`config.mk`:
```
export PLATFORM = asap7
export DESIGN_NAME = pe_os_flat
export DESIGN_NICKNAME = d
export VERILOG_FILES = /design/src/rtl/pe_os_if.sv /design/src/rtl/pe_os.sv /design/src/flat_wrapper.sv
export SDC_FILE = /design/constraint.sdc
export NUM_CORES = 1
export LEC_CHECK = 0
export ABC_AREA = 1
export BUFFER_PORTS_ARGS = -buffer_cell BUFx4_ASAP7_75t_R
export CORE_ASPECT_RATIO = 1.1
export CORE_MARGIN = 1.2
export CORE_UTILIZATION = 40
export CORNER = WC
export CTS_BUF_LIST = BUFx16f_ASAP7_75t_R
export DETAILED_ROUTE_END_ITERATION = 8
export GPL_ROUTABILITY_DRIVEN = 0
export SLEW_MARGIN = 20
export SYNTH_ARGS = -nofsm -noshare
export SYNTH_HDL_FRONTEND = slang
export SYNTH_SLANG_ARGS = --single-unit
```
`constraint.sdc`:
```
# times in ps, capacitances in fF
create_clock -name clk -period 1952 [get_ports clk]
set_input_delay 97.6 -clock clk [delete_from_list [all_inputs] [get_ports clk]]
set_output_delay 97.6 -clock clk [all_outputs]
set_load 5 [all_outputs]
```
`src/rtl/pe_os_if.sv`:
```
// Operand, control and drain-chain bundle for one output-stationary PE.
// slave faces the PE; master faces whatever drives its inputs.
interface pe_os_if #(
  parameter int DW    = 16,
  parameter int ACC_W = 40,
  parameter int CW    = 8
);
  logic             top_valid_i;
  logic [CW-1:0]    top_cnt_i;
  logic [DW-1:0]    top_data_i;
  logic             left_valid_i;
  logic [CW-1:0]    left_cnt_i;
  logic             left_type_i;
  logic             left_precision_i;
  logic [DW-1:0]    left_data_i;
  logic             cap_i;
  logic             shift_i;
  logic             top_res_valid_i;
  logic [ACC_W-1:0] top_res_i;
  logic             bot_valid_o;
  logic [CW-1:0]    bot_cnt_o;
  logic [DW-1:0]    bot_data_o;
  logic             right_valid_o;
  logic [CW-1:0]    right_cnt_o;
  logic             right_type_o;
  logic             right_precision_o;
  logic [DW-1:0]    right_data_o;
  logic             bot_res_valid_o;
  logic [ACC_W-1:0] bot_res_o;
  logic             err_o;

  modport slave (
    input  top_valid_i, top_cnt_i, top_data_i,
    input  left_valid_i, left_cnt_i, left_type_i, left_precision_i, left_data_i,
    input  cap_i, shift_i, top_res_valid_i, top_res_i,
    output bot_valid_o, bot_cnt_o, bot_data_o,
    output right_valid_o, right_cnt_o, right_type_o, right_precision_o, right_data_o,
    output bot_res_valid_o, bot_res_o, err_o
  );

  modport master (
    output top_valid_i, top_cnt_i, top_data_i,
    output left_valid_i, left_cnt_i, left_type_i, left_precision_i, left_data_i,
    output cap_i, shift_i, top_res_valid_i, top_res_i,
    input  bot_valid_o, bot_cnt_o, bot_data_o,
    input  right_valid_o, right_cnt_o, right_type_o, right_precision_o, right_data_o,
    input  bot_res_valid_o, bot_res_o, err_o
  );
endinterface

```
`src/rtl/pe_os.sv`:
```
// Output-stationary systolic PE: registered A/B forwarding, packed-precision MAC
// into a wide wrapping accumulator, C preload, and a column result drain chain.
module pe_os #(
  parameter int X     = 0,
  parameter int Y     = 0,
  parameter int DW    = 16,
  parameter int ACC_W = 40,
  parameter int CW    = 8
) (
  input  logic     clk,
  input  logic     rst_n,
  pe_os_if.slave   bus
);
  localparam int H = DW / 2;

  typedef logic signed [ACC_W-1:0] acc_t;

  if ((DW % 2) != 0 || ACC_W < 2 * DW + 1 || X < 0 || Y < 0) begin : g_bad_params
    $error("pe_os: illegal parameter combination");
  end

  // Packed mode sums two half-width signed lane products; lane products fit easily in ACC_W.
  function automatic acc_t mac_product(input logic [DW-1:0] a, input logic [DW-1:0] b,
                                       input logic prec);
    acc_t p_full;
    acc_t p_hi;
    acc_t p_lo;
    p_full = acc_t'($signed(a)) * acc_t'($signed(b));
    p_hi   = acc_t'($signed(a[DW-1:H])) * acc_t'($signed(b[DW-1:H]));
    p_lo   = acc_t'($signed(a[H-1:0])) * acc_t'($signed(b[H-1:0]));
    return prec ? (p_hi + p_lo) : p_full;
  endfunction

  logic          w_mac_fire;
  logic          w_pre_fire;
  logic          w_cnt_zero;
  acc_t          w_prod;

  logic          r_right_valid_p1;
  logic [CW-1:0] r_right_cnt_p1;
  logic          r_right_type_p1;
  logic          r_right_prec_p1;
  logic [DW-1:0] r_right_data_p1;
  logic          r_bot_valid_p1;
  logic [CW-1:0] r_bot_cnt_p1;
  logic [DW-1:0] r_bot_data_p1;

  acc_t          r_acc;
  acc_t          r_res;
  logic          r_res_vld;
  acc_t          r_bot_res;
  logic          r_bot_res_vld;
  logic          r_err;

  assign w_mac_fire = bus.top_valid_i & bus.left_valid_i & ~bus.left_type_i;
  assign w_pre_fire = bus.left_valid_i & bus.left_type_i;
  assign w_cnt_zero = (bus.left_cnt_i == '0);
  assign w_prod     = mac_product(bus.left_data_i, bus.top_data_i, bus.left_precision_i);

  // Stage p1: one-cycle forwarding of A/C words right and B words down
  always_ff @(posedge clk or negedge rst_n) begin
    if (!rst_n) begin
      r_right_valid_p1 <= 1'b0;
      r_right_cnt_p1   <= '0;
      r_right_type_p1  <= 1'b0;
      r_right_prec_p1  <= 1'b0;
      r_right_data_p1  <= '0;
      r_bot_valid_p1   <= 1'b0;
      r_bot_cnt_p1     <= '0;
      r_bot_data_p1    <= '0;
    end else begin
      r_right_valid_p1 <= bus.left_valid_i;
      r_right_cnt_p1   <= bus.left_cnt_i;
      r_right_type_p1  <= bus.left_type_i;
      r_right_prec_p1  <= bus.left_precision_i;
      r_right_data_p1  <= bus.left_data_i;
      r_bot_valid_p1   <= bus.top_valid_i;
      r_bot_cnt_p1     <= bus.top_cnt_i;
      r_bot_data_p1    <= bus.top_data_i;
    end
  end

  // Stage acc: preload beats a tile start, which beats a plain accumulate
  always_ff @(posedge clk or negedge rst_n) begin
    if (!rst_n) begin
      r_acc <= '0;
    end else if (w_pre_fire) begin
      r_acc <= acc_t'($signed(bus.left_data_i));
    end else if (w_mac_fire && w_cnt_zero) begin
      r_acc <= w_prod;
    end else if (w_mac_fire) begin
      r_acc <= r_acc + w_prod;
    end
  end

  // Stage drain: capture takes the pre-update accumulator and blocks this PE's shift
  always_ff @(posedge clk or negedge rst_n) begin
    if (!rst_n) begin
      r_res         <= '0;
      r_res_vld     <= 1'b0;
      r_bot_res     <= '0;
      r_bot_res_vld <= 1'b0;
    end else if (bus.cap_i) begin
      r_res         <= r_acc;
      r_res_vld     <= 1'b1;
      r_bot_res_vld <= 1'b0;
    end else if (bus.shift_i) begin
      r_bot_res     <= r_res;
      r_bot_res_vld <= r_res_vld;
      r_res         <= bus.top_res_i;
      r_res_vld     <= bus.top_res_valid_i;
    end else begin
      r_bot_res_vld <= 1'b0;
    end
  end

  always_ff @(posedge clk or negedge rst_n) begin
    if (!rst_n) begin
      r_err <= 1'b0;
    end else if (w_mac_fire && (bus.top_cnt_i != bus.left_cnt_i)) begin
      r_err <= 1'b1;
    end
  end

  assign bus.right_valid_o     = r_right_valid_p1;
  assign bus.right_cnt_o       = r_right_cnt_p1;
  assign bus.right_type_o      = r_right_type_p1;
  assign bus.right_precision_o = r_right_prec_p1;
  assign bus.right_data_o      = r_right_data_p1;
  assign bus.bot_valid_o       = r_bot_valid_p1;
  assign bus.bot_cnt_o         = r_bot_cnt_p1;
  assign bus.bot_data_o        = r_bot_data_p1;
  assign bus.bot_res_valid_o   = r_bot_res_vld;
  assign bus.bot_res_o         = r_bot_res;
  assign bus.err_o             = r_err;
endmodule

```
`src/flat_wrapper.sv`:
```
// flat-port wrapper written by rule: the top's interface ports become plain ports
module pe_os_flat 
#(
  parameter int X     = 0,
  parameter int Y     = 0,
  parameter int DW    = 16,
  parameter int ACC_W = 40,
  parameter int CW    = 8
)
  (clk, rst_n, bus_top_valid_i, bus_top_cnt_i, bus_top_data_i, bus_left_valid_i, bus_left_cnt_i, bus_left_type_i, bus_left_precision_i, bus_left_data_i, bus_cap_i, bus_shift_i, bus_top_res_valid_i, bus_top_res_i, bus_bot_valid_o, bus_bot_cnt_o, bus_bot_data_o, bus_right_valid_o, bus_right_cnt_o, bus_right_type_o, bus_right_precision_o, bus_right_data_o, bus_bot_res_valid_o, bus_bot_res_o, bus_err_o);
  pe_os_if #(.DW(DW), .ACC_W(ACC_W), .CW(CW)) bus_i ();
  input  logic clk;
  input  logic rst_n;
  input wire logic [$bits(bus_i.top_valid_i)-1:0] bus_top_valid_i;
  input wire logic [$bits(bus_i.top_cnt_i)-1:0] bus_top_cnt_i;
  input wire logic [$bits(bus_i.top_data_i)-1:0] bus_top_data_i;
  input wire logic [$bits(bus_i.left_valid_i)-1:0] bus_left_valid_i;
  input wire logic [$bits(bus_i.left_cnt_i)-1:0] bus_left_cnt_i;
  input wire logic [$bits(bus_i.left_type_i)-1:0] bus_left_type_i;
  input wire logic [$bits(bus_i.left_precision_i)-1:0] bus_left_precision_i;
  input wire logic [$bits(bus_i.left_data_i)-1:0] bus_left_data_i;
  input wire logic [$bits(bus_i.cap_i)-1:0] bus_cap_i;
  input wire logic [$bits(bus_i.shift_i)-1:0] bus_shift_i;
  input wire logic [$bits(bus_i.top_res_valid_i)-1:0] bus_top_res_valid_i;
  input wire logic [$bits(bus_i.top_res_i)-1:0] bus_top_res_i;
  output wire logic [$bits(bus_i.bot_valid_o)-1:0] bus_bot_valid_o;
  output wire logic [$bits(bus_i.bot_cnt_o)-1:0] bus_bot_cnt_o;
  output wire logic [$bits(bus_i.bot_data_o)-1:0] bus_bot_data_o;
  output wire logic [$bits(bus_i.right_valid_o)-1:0] bus_right_valid_o;
  output wire logic [$bits(bus_i.right_cnt_o)-1:0] bus_right_cnt_o;
  output wire logic [$bits(bus_i.right_type_o)-1:0] bus_right_type_o;
  output wire logic [$bits(bus_i.right_precision_o)-1:0] bus_right_precision_o;
  output wire logic [$bits(bus_i.right_data_o)-1:0] bus_right_data_o;
  output wire logic [$bits(bus_i.bot_res_valid_o)-1:0] bus_bot_res_valid_o;
  output wire logic [$bits(bus_i.bot_res_o)-1:0] bus_bot_res_o;
  output wire logic [$bits(bus_i.err_o)-1:0] bus_err_o;
  assign bus_i.top_valid_i = bus_top_valid_i;
  assign bus_i.top_cnt_i = bus_top_cnt_i;
  assign bus_i.top_data_i = bus_top_data_i;
  assign bus_i.left_valid_i = bus_left_valid_i;
  assign bus_i.left_cnt_i = bus_left_cnt_i;
  assign bus_i.left_type_i = bus_left_type_i;
  assign bus_i.left_precision_i = bus_left_precision_i;
  assign bus_i.left_data_i = bus_left_data_i;
  assign bus_i.cap_i = bus_cap_i;
  assign bus_i.shift_i = bus_shift_i;
  assign bus_i.top_res_valid_i = bus_top_res_valid_i;
  assign bus_i.top_res_i = bus_top_res_i;
  assign bus_bot_valid_o = bus_i.bot_valid_o;
  assign bus_bot_cnt_o = bus_i.bot_cnt_o;
  assign bus_bot_data_o = bus_i.bot_data_o;
  assign bus_right_valid_o = bus_i.right_valid_o;
  assign bus_right_cnt_o = bus_i.right_cnt_o;
  assign bus_right_type_o = bus_i.right_type_o;
  assign bus_right_precision_o = bus_i.right_precision_o;
  assign bus_right_data_o = bus_i.right_data_o;
  assign bus_bot_res_valid_o = bus_i.bot_res_valid_o;
  assign bus_bot_res_o = bus_i.bot_res_o;
  assign bus_err_o = bus_i.err_o;
  pe_os #(.X(X), .Y(Y), .DW(DW), .ACC_W(ACC_W), .CW(CW)) u_core (.clk(clk), .rst_n(rst_n), .bus(bus_i));
endmodule
```
`asap7_excerpts/config.mk`:
```
# Some lines of asap7/config.mk
# The design's config.mk overrides what is set with ?=.
export DONT_USE_CELLS          = *x1p*_ASAP7* *xp*_ASAP7*
export DONT_USE_CELLS          += SDF* ICG*
export IO_PLACER_H             ?= M4
export IO_PLACER_V             ?= M5
export MIN_ROUTING_LAYER       ?= M2
export MIN_CLK_ROUTING_LAYER   ?= M4
export MAX_ROUTING_LAYER       ?= M7
```
`asap7_excerpts/tech.lef`:
```
# Some lines of asap7/lef/asap7_tech_1x_201209.lef
LAYER M2
  TYPE ROUTING ;
  DIRECTION HORIZONTAL ;
  WIDTH 0.018 ;
  PITCH 0.045 0.036 ;
END M2
LAYER M3
  TYPE ROUTING ;
  DIRECTION VERTICAL ;
  PITCH 0.036 ;
  WIDTH 0.018 ;
END M3
LAYER M4
  TYPE ROUTING ;
  DIRECTION HORIZONTAL ;
  PITCH 0.048 ;
  WIDTH 0.024 ;
END M4
LAYER M5
  TYPE ROUTING ;
  DIRECTION VERTICAL ;
  PITCH 0.048 ;
  WIDTH 0.024 ;
END M5
LAYER M6
  TYPE ROUTING ;
  DIRECTION HORIZONTAL ;
  PITCH 0.064 ;
  WIDTH 0.032 ;
END M6
LAYER M7
  TYPE ROUTING ;
  DIRECTION VERTICAL ;
  PITCH 0.064 ;
  WIDTH 0.032 ;
  TYPE ROUTING ;
  DIRECTION VERTICAL ;
END M7
# Some lines of asap7/lef/asap7sc7p5t_28_R_1x_220121a.lef
SITE asap7sc7p5t
  CLASS CORE ;
  SIZE 0.054 BY 0.270 ;
END asap7sc7p5t
```
`asap7_excerpts/setRC.tcl`:
```
# Some lines of asap7/setRC.tcl
# Resistance in kohm and capacitance in fF, per um of wire. Final timing uses extracted values instead.
set_layer_rc -layer M2 -resistance 4.62311E-02 -capacitance 1.84542E-01
set_layer_rc -layer M3 -resistance 3.63251E-02 -capacitance 1.53955E-01
set_layer_rc -layer M4 -resistance 2.03083E-02 -capacitance 1.89434E-01
set_layer_rc -layer M5 -resistance 1.93005E-02 -capacitance 1.71593E-01
set_layer_rc -layer M6 -resistance 1.18619E-02 -capacitance 1.76146E-01
set_layer_rc -layer M7 -resistance 1.25311E-02 -capacitance 1.47030E-01
set_wire_rc -signal -resistance 3.23151E-02 -capacitance 1.73323E-01
set_wire_rc -clock -resistance 5.13971E-02 -capacitance 1.44549E-01
```
`asap7_excerpts/cells.lib`:
```
/* Parts of the Liberty data used for synthesis and timing (excerpt, values as in the source). It
   holds, for a selection of cell families, the type with the most total area after synthesis (run
   1). It also covers part of the worst setup path after synthesis (run 1). Some of that path's arcs
   have their delay table, in full. Of an arc's conditions, only those that set its delay on the
   path are kept. The other tables are samples, cut to their first index points. Units and nominal
   conditions, the same in each file, are given once. Other cells, attributes and tables are
   omitted. */
/* asap7/lib/NLDM/asap7sc7p5t_AO_RVT_SS_nldm_211120.lib.gz */
library (asap7sc7p5t_AO_RVT_SS_nldm_211120) {
  delay_model : table_lookup;
  capacitive_load_unit (1,ff);
  leakage_power_unit : "1pW";
  time_unit : "1ps";
  voltage_unit : "1V";
  nom_temperature : 100;
  nom_voltage : 0.63;
  operating_conditions (PVT_0P63V_100C) {
    process : 1;
    temperature : 100;
    voltage : 0.63;
  }
  lu_table_template (delay_template_7x7_x1) {
    variable_1 : input_net_transition;
    variable_2 : total_output_net_capacitance;
  }
  cell (AOI21x1_ASAP7_75t_R) {
    area : 0.11664;
    pin (Y) {
      direction : output;
      function : "(!A1 * !B) + (!A2 * !B)";
      max_capacitance : 23.04;
      timing () {
        related_pin : "A1";
        timing_sense : negative_unate;
        timing_type : combinational;
        cell_rise (delay_template_7x7_x1) {
          index_1 ("5, 10, 20, 40, 80, 160, 320");
          index_2 ("0.36, 0.72, 1.44, 2.88, 5.76, 11.52, 23.04");
          values ( \
            "12.0445, 14.5027, 19.2358, 28.4941, 46.7844, 83.2488, 156.093", \
            "13.2334, 15.7095, 20.5111, 29.8034, 48.1686, 84.6802, 157.545", \
            "15.4834, 18.0804, 22.9073, 32.2839, 50.7573, 87.3244, 160.186", \
            "18.338, 21.5428, 27.2015, 37.0366, 55.6323, 92.2663, 165.26", \
            "22.2582, 26.2221, 33.3225, 45.2268, 65.6688, 102.351, 175.213", \
            "27.0795, 32.3916, 41.392, 56.5063, 81.243, 122.279, 195.439", \
            "33.5849, 40.2557, 51.9397, 71.538, 102.862, 152.812, 235.795" \
          );
        }
      }
    }
    pin (A1) {
      direction : input;
      capacitance : 1.02945;
    }
    pin (A2) {
      direction : input;
      capacitance : 0.885352;
    }
    pin (B) {
      direction : input;
      capacitance : 1.06635;
    }
  }
}
/* asap7/lib/NLDM/asap7sc7p5t_INVBUF_RVT_SS_nldm_220122.lib.gz */
library (asap7sc7p5t_INVBUF_RVT_SS_nldm_211120) {
  cell (INVx1_ASAP7_75t_R) {
    area : 0.04374;
    leakage_power () {
      value : 707.158;
    }
    pin (Y) {
      direction : output;
      function : "!A";
      max_capacitance : 46.08;
    }
    pin (A) {
      direction : input;
      capacitance : 0.578766;
    }
  }
}
/* asap7/lib/NLDM/asap7sc7p5t_SEQ_RVT_SS_nldm_220123.lib */
library (asap7sc7p5t_SEQ_RVT_SS_nldm_220123) {
  power_lut_template (passive_power_template_7x1) {
    variable_1 : input_transition_time;
  }
  cell (DFFASRHQNx1_ASAP7_75t_R) {
    area : 0.37908;
    leakage_power () {
      value : 4004.39;
    }
    pin (QN) {
      direction : output;
      function : "IQN";
      max_capacitance : 46.08;
    }
    pin (CLK) {
      direction : input;
      capacitance : 0.433982;
      internal_power () {
        when : "(!D * !RESETN * !SETN * !QN)";
        rise_power (passive_power_template_7x1) {
          index_1 ("5, 10, 20");
          values ( \
            "0.212268, 0.210696, 0.208206" \
          );
        }
      }
    }
    pin (D) {
      direction : input;
      capacitance : 0.527811;
    }
    pin (RESETN) {
      direction : input;
      capacitance : 0.704025;
    }
    pin (SETN) {
      direction : input;
      capacitance : 1.02641;
    }
    ff (IQN,IQNN) {
      clear : "!SETN";
      clocked_on : "CLK";
      next_state : "!D";
      preset : "!RESETN";
    }
  }
}
/* asap7/lib/NLDM/asap7sc7p5t_SIMPLE_RVT_SS_nldm_211120.lib.gz */
library (asap7sc7p5t_SIMPLE_RVT_SS_nldm_211120) {
  lu_table_template (delay_template_7x7_x1) {
    variable_1 : input_net_transition;
    variable_2 : total_output_net_capacitance;
  }
  power_lut_template (power_template_7x7_x1) {
    variable_1 : input_transition_time;
    variable_2 : total_output_net_capacitance;
  }
  cell (AND3x1_ASAP7_75t_R) {
    area : 0.08748;
    pin (Y) {
      direction : output;
      function : "(A * B * C)";
      max_capacitance : 46.08;
      timing () {
        related_pin : "C";
        timing_sense : positive_unate;
        timing_type : combinational;
        cell_fall (delay_template_7x7_x1) {
          index_1 ("5, 10, 20, 40, 80, 160, 320");
          index_2 ("0.72, 1.44, 2.88, 5.76, 11.52, 23.04, 46.08");
          values ( \
            "22.2503, 26.3126, 33.6725, 47.818, 75.7973, 131.546, 242.895", \
            "23.9155, 27.985, 35.3525, 49.5007, 77.4837, 133.234, 244.59", \
            "27.5578, 31.6213, 39.0076, 53.1707, 81.1565, 136.908, 248.266", \
            "34.0864, 38.1808, 45.5834, 59.8117, 87.7952, 143.568, 254.912", \
            "43.0254, 47.39, 55.0023, 69.3299, 97.2715, 153.021, 264.387", \
            "54.7418, 59.4017, 67.3127, 81.7449, 109.914, 165.753, 277.107", \
            "69.2285, 74.5931, 82.9468, 97.5858, 125.737, 181.645, 293.199" \
          );
        }
      }
    }
    pin (A) {
      direction : input;
      capacitance : 0.548668;
    }
    pin (B) {
      direction : input;
      capacitance : 0.511133;
    }
    pin (C) {
      direction : input;
      capacitance : 0.510343;
    }
  }
  cell (FAx1_ASAP7_75t_R) {
    area : 0.20412;
    leakage_power () {
      value : 2874.07;
    }
    pin (CON) {
      direction : output;
      function : "(!A * !B) + (!A * !CI) + (!B * !CI)";
      max_capacitance : 46.08;
      internal_power () {
        related_pin : "CI";
        when : "(!A * B)";
        rise_power (power_template_7x7_x1) {
          index_1 ("5, 10");
          index_2 ("0.72, 1.44");
          values ( \
            "0.164031, 0.164615", \
            "0.163031, 0.16404" \
          );
        }
      }
    }
    pin (SN) {
      direction : output;
      function : "(A * B * !CI) + (A * !B * CI) + (!A * B * CI) + (!A * !B * !CI)";
      max_capacitance : 46.08;
      timing () {
        related_pin : "CON";
        timing_sense : negative_unate;
        timing_type : combinational_fall;
        when : "(A * B * !CI)";
        cell_fall (delay_template_7x7_x1) {
          index_1 ("5, 10, 20, 40, 80, 160, 320");
          index_2 ("0.72, 1.44, 2.88, 5.76, 11.52, 23.04, 46.08");
          values ( \
            "12.6039, 17.5573, 27.3107, 46.6968, 85.3799, 162.684, 317.284", \
            "14.3896, 19.342, 29.1364, 48.5374, 87.2172, 164.574, 319.148", \
            "18.0133, 22.9981, 32.7617, 52.1549, 90.8735, 168.256, 322.784", \
            "24.0216, 30.1571, 40.2189, 59.6543, 98.2342, 175.656, 330.342", \
            "32.0357, 40.5144, 53.7964, 74.6572, 113.298, 190.663, 344.961", \
            "42.3928, 54.2927, 72.6105, 100.436, 142.833, 220.702, 375.271", \
            "56.4104, 72.7694, 98.4662, 136.505, 194.663, 280.695, 434.569" \
          );
        }
      }
    }
    pin (A) {
      direction : input;
      capacitance : 1.68142;
    }
    pin (B) {
      direction : input;
      capacitance : 1.83977;
    }
    pin (CI) {
      direction : input;
      capacitance : 1.3961;
    }
  }
  cell (XOR2x2_ASAP7_75t_R) {
    area : 0.16038;
    leakage_power () {
      value : 3291.53;
    }
    pin (Y) {
      direction : output;
      function : "(A * !B) + (!A * B)";
      max_capacitance : 92.16;
    }
    pin (A) {
      direction : input;
      capacitance : 0.847255;
    }
    pin (B) {
      direction : input;
      capacitance : 0.901156;
    }
  }
}
```
=== Yosys cells after proc, flatten, opt, wreduce, memory -nomap -nowiden ===
Cells that the tools add are included.

* Word-level logic and storage cells: 41
* Bits in registers: 175
* Bits of input ports: 97

* Reduce and logical (&&, ||, !) cells: 6
* Bitwise logic cells: 5
* Mux-type cells: 10
* Multiply operators: 3
* Add/subtract/negate cells: 2
* Equal/unequal tests: 1

{| class="wikitable"
|+ Operators with widths
! cell !! count
|-
| 40-bit 2-to-1 mux || 6
|-
| 40-bit adder || 2
|-
| 16-bit by 16-bit multiplier with 32-bit output || 1
|-
| 8-bit by 8-bit multiplier with 16-bit output || 2
|-
| 8-bit logical NOT || 1
|-
| 8-bit inequality test || 1
|-
| 1-bit 2-to-1 mux || 4
|-
| 1-bit bitwise AND || 3
|-
| 3-bit nonzero test || 1
|-
| 1-bit logical AND || 2
|-
| 1-bit NOT || 2
|-
| 2-bit AND reduction || 1
|-
| 2-bit nonzero test || 1
|}

=== Longest topological paths before layout ===
Gate-level depths: netlist (run 1).

* Depth after elaboration: 7
* Depth in mapped cells: 45
* Depth with buffers taken out: 44

=== Worst setup path after synthesis (run 1) ===
OpenSTA, ideal clock, no wires.

* Path kind: input port to flip-flop
* Start: input bus_top_data_i[15]
* End: register u_core.r_acc[37]
* Arrival: 1696.2 ps
* Data required time: 1915.5 ps
* Library setup time: 36.5 ps
* Slack: 219.3 ps
* Path buffers: 3
* Cell stages on the path: 37
* Cells stage by stage: INVx1 > BUFx2 > NOR2x1 > FAx1 > FAx1 > FAx1 > INVx1 > FAx1 > OR2x2 > OA21x2 > OA21x2 > AOI21x1 > XNOR2x2 > NAND2x1 > NAND2x1 > NOR2x1 > AOI21x1 > OAI21x1 > AO32x1 > BUFx2 > FAx1 > AND2x2 > BUFx2 > AO21x1 > AND2x2 > NOR2x1 > AND3x1 > AND2x2 > AOI21x1 > INVx1 > AOI21x1 > OAI21x1 > AOI21x1 > OAI21x1 > OAI21x1 > OAI21x1 > NAND2x1

* Longest elaborated chain between the ends: 7
* Elaborated cells between the ends (all ways): 8
* Classes of those cells: 2 x add/sub; 2 x mul; 4 x mux

{| class="wikitable"
|+ Ends and longest elaborated chain
! element !! line !! text
|-
| start: declaration || flat_wrapper.sv:16 || <nowiki>input wire logic [$bits(bus_i.top_data_i)-1:0] bus_top_data_i;</nowiki>
|-
| 8-bit by 8-bit multiplier with 16-bit output || pe_os.sv:29 || <nowiki>p_hi = acc_t'($signed(a[DW-1:H])) * acc_t'($signed(b[DW-1:H]));</nowiki>
|-
| 40-bit adder || pe_os.sv:31 || <nowiki>return prec ? (p_hi + p_lo) : p_full;</nowiki>
|-
| 40-bit 2-to-1 mux * || pe_os.sv:31 ||
|-
| 40-bit adder || pe_os.sv:92 || <nowiki>r_acc <= r_acc + w_prod;</nowiki>
|-
| 40-bit 2-to-1 mux || pe_os.sv:91 || <nowiki>end else if (w_mac_fire) begin</nowiki>
|-
| 40-bit 2-to-1 mux * || pe_os.sv:89 || <nowiki>end else if (w_mac_fire && w_cnt_zero) begin</nowiki>
|-
| 40-bit 2-to-1 mux * || pe_os.sv:87 || <nowiki>end else if (w_pre_fire) begin</nowiki>
|-
| end signal: assignment || pe_os.sv:88 || <nowiki>r_acc <= acc_t'($signed(bus.left_data_i));</nowiki>
|-
| end signal: assignment || pe_os.sv:90 || <nowiki>r_acc <= w_prod;</nowiki>
|-
| end signal: assignment || pe_os.sv:92 ||
|-
| end: declaration || pe_os.sv:48 || <nowiki>acc_t r_acc;</nowiki>
|}

Mark *: on every way between the ends. The rest lies on a longest branch, timed or not. The select of a mux whose other input is x is not followed.
A chain may end at the register's enable or synchronous reset.

=== Worst setup path in the final report (run 1) ===
Same ends and word-level chain as after synthesis.

=== Use of the excerpt's cells after synthesis (run 1) ===
{| class="wikitable"
|+ Cells by type
! cell !! count !! area of all instances (um2)
|-
| DFFASRHQNx1 || 175 || 66.339
|-
| FAx1 || 286 || 58.378
|-
| XOR2x2 || 227 || 36.406
|-
| INVx1 || 768 || 33.592
|-
| AOI21x1 || 136 || 15.863
|-
| AND3x1 || 38 || 3.324
|-
| other types (34) || 1544 || 149.868
|-
| total || 3174 || 363.771
|}

=== Cell delays on the worst setup path before layout (run 1) ===
OpenSTA, ideal clock, no wires.

* Path kind: input port to flip-flop
* Arrival at the input port: 97.6 ps

{| class="wikitable"
|+ Arcs
! cell !! arc !! transitions !! input slew (ps) !! output load (fF) !! arc delay (ps) !! output arrival (ps)
|-
| INVx1 || A->Y || fall->rise || 0.0 || 5.81 || 40.9 || 138.5
|-
| BUFx2 || A->Y || rise->rise || 85.8 || 11.96 || 83.3 || 221.8
|-
| NOR2x1 || B->Y || rise->fall || 90.5 || 1.84 || 40.2 || 262.0
|-
| FAx1 || B->SN || fall->rise || 40.6 || 1.84 || 92.1 || 354.2
|-
| FAx1 || B->SN || rise->fall || 103.6 || 3.68 || 176.2 || 530.4
|-
| FAx1 || B->CON || fall->rise || 122.2 || 0.58 || 57.8 || 588.2
|-
| FAx1 || CON->SN || rise->fall || 75.9 || 0.58 || 29.6 || 617.7
|-
| INVx1 || A->Y || fall->rise || 54.3 || 1.68 || 32.0 || 649.8
|-
| FAx1 || A->SN || rise->fall || 38.5 || 2.26 || 114.0 || 763.8
|-
| OR2x2 || B->Y || fall->fall || 80.3 || 1.08 || 53.6 || 817.4
|-
| OA21x2 || B->Y || fall->fall || 18.2 || 0.53 || 26.9 || 844.3
|-
| OA21x2 || B->Y || fall->fall || 15.3 || 1.06 || 27.5 || 871.8
|-
| (+14 left out) || n/a || n/a || n/a || n/a || n/a || n/a
|-
| NOR2x1 || B->Y || rise->fall || 26.3 || 2.55 || 27.0 || 1405.3
|-
| AND3x1 || C->Y || fall->fall || 35.9 || 1.02 || 34.5 || 1439.8
|-
| AND2x2 || B->Y || fall->fall || 15.9 || 1.03 || 30.9 || 1470.7
|-
| AOI21x1 || A1->Y || fall->rise || 13.5 || 1.96 || 24.7 || 1495.4
|-
| INVx1 || A->Y || rise->fall || 41.0 || 1.43 || 23.6 || 1519.1
|-
| AOI21x1 || A2->Y || fall->rise || 24.4 || 2.30 || 30.1 || 1549.1
|-
| OAI21x1 || A2->Y || rise->fall || 45.7 || 1.73 || 25.2 || 1574.3
|-
| AOI21x1 || A2->Y || fall->rise || 28.8 || 3.18 || 36.8 || 1611.1
|-
| OAI21x1 || A2->Y || rise->fall || 56.8 || 1.36 || 25.2 || 1636.3
|-
| OAI21x1 || A2->Y || fall->rise || 27.7 || 0.87 || 21.5 || 1657.8
|-
| OAI21x1 || A2->Y || rise->fall || 29.6 || 0.92 || 17.8 || 1675.6
|-
| NAND2x1 || B->Y || fall->rise || 36.7 || 0.53 || 20.6 || 1696.2
|}

* Arrival: 1696.2 ps
* Data required time: 1915.5 ps
* Slack: 219.3 ps

==> results of run 1 <==
cell families after synthesis:
| kind of cell | after synthesis | synth area share |
|---|---|---|
| AO/OA/AOI/OAI | 647 | 0.1929 |
| XOR/XNOR | 272 | 0.1200 |
| adder cells (fa/ha/maj) | 314 | 0.1706 |
| buffers and inverters | 898 | 0.1193 |
| flip-flops | 175 | 0.1824 |
| other | 1 | 0.0001202 |
| AND/OR/NAND/NOR | 867 | 0.2148 |
how the worst max path moves through the flow:
stage / from / end / depth (start not counted)
after global placement: bus_top_data_i[15] / u_core.r_acc[33] / 42
after global routing: bus_top_data_i[15] / u_core.r_acc[37] / 42
after detailed placement: bus_top_data_i[15] / u_core.r_acc[33] / 42
after floorplan: bus_top_data_i[15] / u_core.r_acc[37] / 37
final: bus_top_data_i[15] / u_core.r_acc[37] / 42
after CTS: bus_top_data_i[15] / u_core.r_acc[37] / 42
metal layers:
layer  vias up  part of all wire  global-route usage  wire length (um)
M3        1186              0.50              0.1961              4065
M5           0             0.020             0.01577               162
M1        9391                 -                   -                 -
M7           -                 0                   0                 0
M2       14500              0.40              0.2314              3270
M4         145             0.080             0.01965               656
M6           0                 0                   0                 0
through the flow:
| step | cell area [um^2] | hold WS, ps | worst slack (ps) | utilization | std cells |
|---|---|---|---|---|---|
| 3_5_place_dp | 391.7 | 82.85 | 57.90 | 0.4361 | 3727 |
| 4_1_cts | 401.4 | 13.05 | 171.0 | 0.4469 | 3775 |
| 6_report | 401.8 | 6.998 | 163.4 | 0.4474 | 3777 |
| 5_1_grt | 401.8 | 0.5581 | 80.86 | 0.4474 | 3777 |
| 3_3_place_gp | 391.6 | 81.87 | 72.13 | 0.4361 | 3726 |
| 2_1_floorplan | 371.4 | 69.35 | 219.3 | - | 3348 |
synth_stat cells (3+ instances only):
cell type	number
NOR2x2	3
AO22x1	37
OA21x2	85
AO21x1	197
AOI21x1	136
FAx1	286
NOR3x1	6
XNOR2x2	43
DFFASRHQNx1	175
OR2x2	21
AND3x1	38
AOI22x1	5
BUFx3	6
AND2x2	317
AND2x4	3
INVx1	768
OA211x2	3
NAND2x1	178
NOR2x1	253
BUFx2	115
NAND2x2	8
INVx2	4
OAI21x1	136
BUFx6f	4
NAND3x1	13
OR4x1	3
AO32x1	18
OAI22x1	3
OR3x1	22
MAJx2	28
AO221x1	24
XOR2x2	227
what timing repair did:
item,4_1_cts,5_1_grt
hold endpoints to repair,16,0
endpoints found under the setup margin,0,0
hold buffers,16,0
cell usage in the layout, fill, tap and decap left out, types with 5 or more instances in the layout:
cell,instances
AND2x2,317
AND3x1,38
AO21x1,197
AO221x1,24
AO22x1,37
AO32x1,18
AOI21x1,136
AOI22x1,5
BUFx16f,17
BUFx2,35
BUFx4,189
DFFASRHQNx1,175
FAx1,286
INVx1,766
INVx2,8
MAJx2,28
NAND2x1,178
NAND2x2,8
NAND3x1,13
NOR2x1,253
NOR3x1,6
OA21x2,85
OAI21x1,136
OR2x2,21
OR3x1,22
TIEHIx1,175
XNOR2x2,43
XOR2x2,227
flip-flops by register name (all words and copies together) (netlist names):
name and count:
u_core.bus.bot_cnt_o 8, u_core.bus.bot_data_o 16, u_core.bus.bot_res_o 40, u_core.bus.bot_res_valid_o 1
u_core.bus.bot_valid_o 1, u_core.bus.err_o 1, u_core.bus.right_cnt_o 8, u_core.bus.right_data_o 16
u_core.bus.right_precision_o 1, u_core.bus.right_type_o 1, u_core.bus.right_valid_o 1, u_core.r_acc 40
u_core.r_res 40, u_core.r_res_vld 1
worst max-delay path: cells and delay by family:
kind,cells,cell delay [ps]
compound gates,16,543
simple gates,11,360
fa+ha+maj,4,333
buf+inv,8,331
xor+xnor,3,172
area by class of cell:
class / instances / area [um^2]
Tie cell: 175 / 7.655
Clock inverter: 15 / 3.076
Clock buffer: 17 / 5.453
Fill cell: 4782 / 496.3
Sequential cell: 175 / 66.34
Tap cell: 291 / 8.486
Timing Repair Buffer: 231 / 22.86
Inverter: 773 / 33.93
Multi-Input combinational cell: 2100 / 254.0
==> results.cfg, run 1 <==
[outcome]
outcome = finished, final reports clean

[sta]
finalClockSkew_ps = 18.59
hold_viol = 0
drv_slew = 0
rsz0062_at_grt = no
max_slew.worst_pin.slew_ps = 229.6
finalSetupViolations = 0
finalSetupTns_ps = 0
fin_crit_sh = 0.9163
clock.fmax_ghz = 0.5591
relSlewSlack = 0.2824
finalCriticalPeriod_ps = 1789

[setup_path]
end_kind = register
startpoint_type = input pin
regToRegStartpoint = u_core.r_acc[0]
cp_max_fo = 12
crit_path_frequent_cell = INVx1
critPathMaxStageDelay_ps = 126
slowest_stage = FAx1
rrSetupSlack_ps = 1003
reg2regPathDepth = 25
crit_required_ps = 2013
path_class = in -> reg
cp_data_arrival_time_ps = 1849
reg2reg_to = u_core.r_acc[37]

[detailed_routing]
drt_iter0_markers = 488
drt.antenna.violating_nets = 0
vias_per_cell = 6.678
drt_wl_total_um = 8155
drc = 0
vias = 25220
first_pass_iters = 4
wire_per_inst_um = 2.159

[worst_hold_path]
hp-start = bus_top_data_i[15]
hold_end = u_core.bus.bot_data_o[15]
hp-class = in -> reg
min_delay_path_depth = 1

[global_routing]
grt_pass1_wl_um = 12800
grt_overflow = 0
grtUsageTotal = 0.09517
grt_max_degree = 75
grt_pass1_vias = 23480

[clock_network]
clk_path_buf_depth = 2
worstSkewPairLatency_ps = 100
clk_pin_slew_worst_paths_ps = 24
cts_tree = done
htree_num_levels = 4
clockRootBuffer = BUFx16f
cts_sinks = 175
numCtsBuffers = 17
cts_resized = 0
cts_setup_buffers = 0

[floorplanning]
core_um2 = 898.1
die_w_um = 31.15
initial_utilization = 0.4051
die_y_um = 34.03
dieArea_um2 = 1060
io_pins = 191
row_count = 116

[yosys]
netlist_instances = 3174
yosys_warnings = 1
synth_top_area_cell = DFFASRHQNx1
avgSynthCellArea_um2 = 0.1146
synth_cell_types = 40
synth_ff_type = DFFASRHQNx1
ys_ff_latch = 175
async_flop_share = 1.000
synth_top_area_share = 0.1824
ys_seq_area_frac = 0.1824
syn_area_um2 = 363.8
synth_area_leaders = DFFASRHQNx1 (18%), FAx1 (16%), XOR2x2 (10%), INVx1 (9.2%), AND2x2 (7.6%)

[cells_and_area]
area_growth_pct = 10.45
num-nets-final = 3856
layout-drive-gt1-share = 0.2892
num_antenna_cells = 0

[placed_design]
dp_hpwl_um = 6698
io_buffer_count = 190

[run]
max-cap-violations = 0
Power of run 1 is not shown: default switching activity piles up to over one toggle a cycle in this logic, so the estimate is an artifact.
==> inputs of run 2 (changes only) <==
Settings changed: BUFFER_PORTS_ARGS -buffer_cell BUFx4_ASAP7_75t_R to default, DONT_BUFFER_PORTS from default to 1.
==> results.cfg, run 2 (synthesis gave the netlist of run 1 again) <==
[detailed_routing]
drt_iter0_markers = 520
drt.antenna.violating_nets = 0
drt_wl_total_um = 8035
drc = 0
vias_per_cell = 6.801
wire_per_inst_um = 2.205
vias = 24780
first_pass_iters = 4

[sta]
max_slew.worst_pin.slew_ps = 237.6
finalClockSkew_ps = 24.66
rsz0062_at_grt = no
clock.fmax_ghz = 0.5705
drv_slew = 0
finalSetupTns_ps = 0
hold_viol = 0
fin_crit_sh = 0.8980
finalCriticalPeriod_ps = 1753
finalSetupViolations = 0
relSlewSlack = 0.2574

[cells_and_area]
num_antenna_cells = 0
layout-drive-gt1-share = 0.2610
area_growth_pct = 6.208
final_cell_mix = INVx1 (766), AND2x2 (317), FAx1 (286), NOR2x1 (253), XOR2x2 (227)
num-nets-final = 3723
nFillCells = 4835
mostFrequentLayoutCell = INVx1

[global_routing]
grt_pass1_wl_um = 12480
grt_max_degree = 139
grt_pass1_vias = 23120
grt_overflow = 0
grtUsageTotal = 0.09336

[setup_path]
cp_max_fo = 12
crit_required_ps = 2002
cp_data_arrival_time_ps = 1803
path_class = in -> reg
end_kind = register
slowest_stage = FAx1
startpoint_type = input pin
crit_path_frequent_cell = INVx1
critPathMaxStageDelay_ps = 183

[clock_network]
clockRootBuffer = BUFx16f
cts_tree = done
worstSkewPairLatency_ps = 104
htree_num_levels = 4
numCtsBuffers = 17
clk_pin_slew_worst_paths_ps = 20
clk_path_buf_depth = 2
cts_sinks = 175

[placed_design]
dp_hpwl_um = 6354
io_buffer_count = 0

[outcome]
outcome = finished, final reports clean

[floorplanning]
die_w_um = 31.15
die_y_um = 34.03
io_pins = 191
row_count = 116
initial_utilization = 0.4051
dieArea_um2 = 1060
core_um2 = 898.1

[worst_hold_path]
hp-class = in -> reg

[run]
max-cap-violations = 0
-- run 2: cell types whose count changed in the layout (fill, tap and decap cells not counted), sizes merged --
cell / change
INV: +3
BUF: -133
CKINVDC: -3
-- run 2: final cells by class --
type                       instances  area, um^2  share of cell area
clock buffer                      17       5.453             0.01411
clock inverter                    15       2.362            0.006113
inverter                         773       33.93             0.08781
multi-input combinational       2100       254.0              0.6574
sequential                       175       66.34              0.1717
tap                              291       8.486             0.02196
tie                              175       7.655             0.01981
timing repair buffer              98       8.136             0.02106
-- run 2: path summary, 6_finish.rpt --
kind	startpoint	cells past startpoint	slack (ps)	end
min	bus_top_data_i[1]	1	9	u_core.bus.bot_data_o[1]
max in group asynchronous	rst_n	4	1751	u_core.bus.bot_res_o[31]
max	bus_top_data_i[15]	37	199	u_core.r_acc[33]
min reg2reg	u_core.r_res[34]	2	79	u_core.bus.bot_res_o[34]
min in group asynchronous	rst_n	1	19	u_core.r_acc[29]
max reg2reg	u_core.r_acc[0]	25	993	u_core.r_acc[33]
-- run 2: per-stage QoR --
stage / area [um^2] / utilization / instances / hold slack (ps) / setup WS [ps]
after global routing: 386.4 / 0.4302 / 3644 / 1.193 / 109.9
after detailed placement: 371.5 / 0.4136 / 3528 / 78.87 / 100.6
after floorplan: 371.4 / - / 3348 / 69.35 / 219.3
final: 386.4 / 0.4302 / 3644 / 8.713 / 199.2
after global placement: 371.5 / 0.4136 / 3528 / 74.39 / 125.7
after CTS: 385.2 / 0.4290 / 3639 / 0.008882 / 196.8
-- run 2: what timing repair did --
action	in CTS	in global routing
setup buffers	0	0
endpoints found under the hold margin	230	7
hold buffers	79	3
-- run 2: routing by layer --
layer,part of all wire,GRT usage,up-vias,wire (um)
M2,0.39,0.2215,14380,3128
M7,0,0,-,0
M1,-,-,9121,-
M4,0.076,0.01567,132,614
M3,0.51,0.1982,1144,4120
M6,0,0,0,0
M5,0.021,0.01757,2,170
-- run 2: worst max-delay path, delay by kind of cell --
kind / cells / cell delay, ps
adder cells (fa/ha/maj): 5 / 557
buffers and inverters: 6 / 204
AO/OA/AOI/OAI: 15 / 484
AND/OR/NAND/NOR: 10 / 394
XOR/XNOR: 1 / 56
Power of run 2 is left out for the same reason.
==> inputs of run 3 (changes only) <==
Settings changed: PLACE_DENSITY from default to 0.59.
==> results.cfg, run 3 (synthesis gave the netlist of run 1 again) <==
[clock_network]
clk_path_buf_depth = 2
numCtsBuffers = 17
clk_pin_slew_worst_paths_ps = 22
clockRootBuffer = BUFx16f
cts_sinks = 175
htree_num_levels = 4
cts_tree = done
worstSkewPairLatency_ps = 95

[sta]
finalClockSkew_ps = 11.76
rsz0062_at_grt = no
max_slew.worst_pin.slew_ps = 231.1
hold_viol = 0
relSlewSlack = 0.2780
finalSetupViolations = 0
clock.fmax_ghz = 0.5692
finalSetupTns_ps = 0
fin_crit_sh = 0.9000
finalCriticalPeriod_ps = 1757
drv_slew = 0

[floorplanning]
core_um2 = 898.1
dieArea_um2 = 1060
die_w_um = 31.15
row_count = 116
initial_utilization = 0.4051
io_pins = 191
die_y_um = 34.03

[setup_path]
slowest_stage = FAx1
critPathBufInv = 6
path_class = in -> reg
reg2regPathDepth = 25
crit_required_ps = 2003
crit_cells = 37
end_kind = register
crit_path_frequent_cell = INVx1
cp_max_fo = 12
startpoint_type = input pin
cp_data_arrival_time_ps = 1808
critPathMaxStageDelay_ps = 185
cpLargestDelayFamily = adder cells

[cells_and_area]
num_antenna_cells = 0
layout-drive-gt1-share = 0.2679
num-nets-final = 3755
final_util = 0.4339
final_cell_mix = INVx1 (766), AND2x2 (317), FAx1 (286), NOR2x1 (253), XOR2x2 (227)
finalInstanceArea_um2 = 389.7
nFillCells = 4846
instances_no_fill = 3676
mostFrequentLayoutCell = INVx1
area_growth_pct = 7.114

[global_routing]
grt_pass1_wl_um = 12530
grt_max_degree = 176
grt_overflow = 0
grt_pass1_vias = 23230
grtUsageTotal = 0.09407

[detailed_routing]
vias_per_cell = 6.785
wire_per_inst_um = 2.201
first_pass_iters = 6
drt_wl_total_um = 8090
vias = 24940
drt.antenna.violating_nets = 0
drc = 0
drt_iter0_markers = 536

[placed_design]
dpl_cell_area_um2 = 371.5
io_buffer_count = 0
dp_hpwl_um = 6373
dp.cells = 3529

[outcome]
outcome = finished, final reports clean

[worst_hold_path]
hp-class = in -> async

[run]
max-cap-violations = 0
## run 3: final timing paths
kind                               startpoint                          to  slack (ps)
max                        bus_top_data_i[15]            u_core.r_acc[33]         195
min                                     rst_n  u_core.bus.right_data_o[6]          10
max reg2reg                   u_core.r_acc[0]            u_core.r_acc[33]         990
min reg2reg                  u_core.bus.err_o            u_core.bus.err_o          81
max in group asynchronous               rst_n   u_core.bus.bot_data_o[13]        1712
min in group clk            bus_left_cnt_i[1]   u_core.bus.right_cnt_o[1]          11
## run 3: area by class of cell
type	count	area, um^2	share of cell area
Tap cell	291	8.486	0.02178
Inverter	773	33.93	0.08707
Clock inverter	15	3.383	0.008681
Sequential cell	175	66.34	0.1703
Multi-Input combinational cell	2100	254.0	0.6519
Timing Repair Buffer	130	10.41	0.02672
Tie cell	175	7.655	0.01964
Clock buffer	17	5.453	0.01399
## run 3: repair_timing
| item | 4_1_cts | 5_1_grt |
|---|---|---|
| endpoints found under the setup margin | 0 | 0 |
| endpoints found under the hold margin | 253 | 11 |
| setup buffers | 0 | 0 |
| hold buffers | 102 | 11 |
## run 3: layer usage
layer,global-route usage,wire (um),up-vias
M4,0.02153,666,130
M3,0.1995,4128,1137
M1,-,-,9186
M2,0.2186,3125,14490
M7,0,0,-
M5,0.01701,169,0
M6,0,0,0
## run 3: metrics by stage
step | hold slack, ps | setup slack [ps]
after floorplan | 69.35 | 219.3
after global placement | 74.40 | 128.0
after detailed placement | 74.23 | 102.2
after CTS | 1.247 | 194.9
after global routing | 1.346 | 96.90
final | 10.20 | 195.2
Power of run 3 is left out for the same reason.
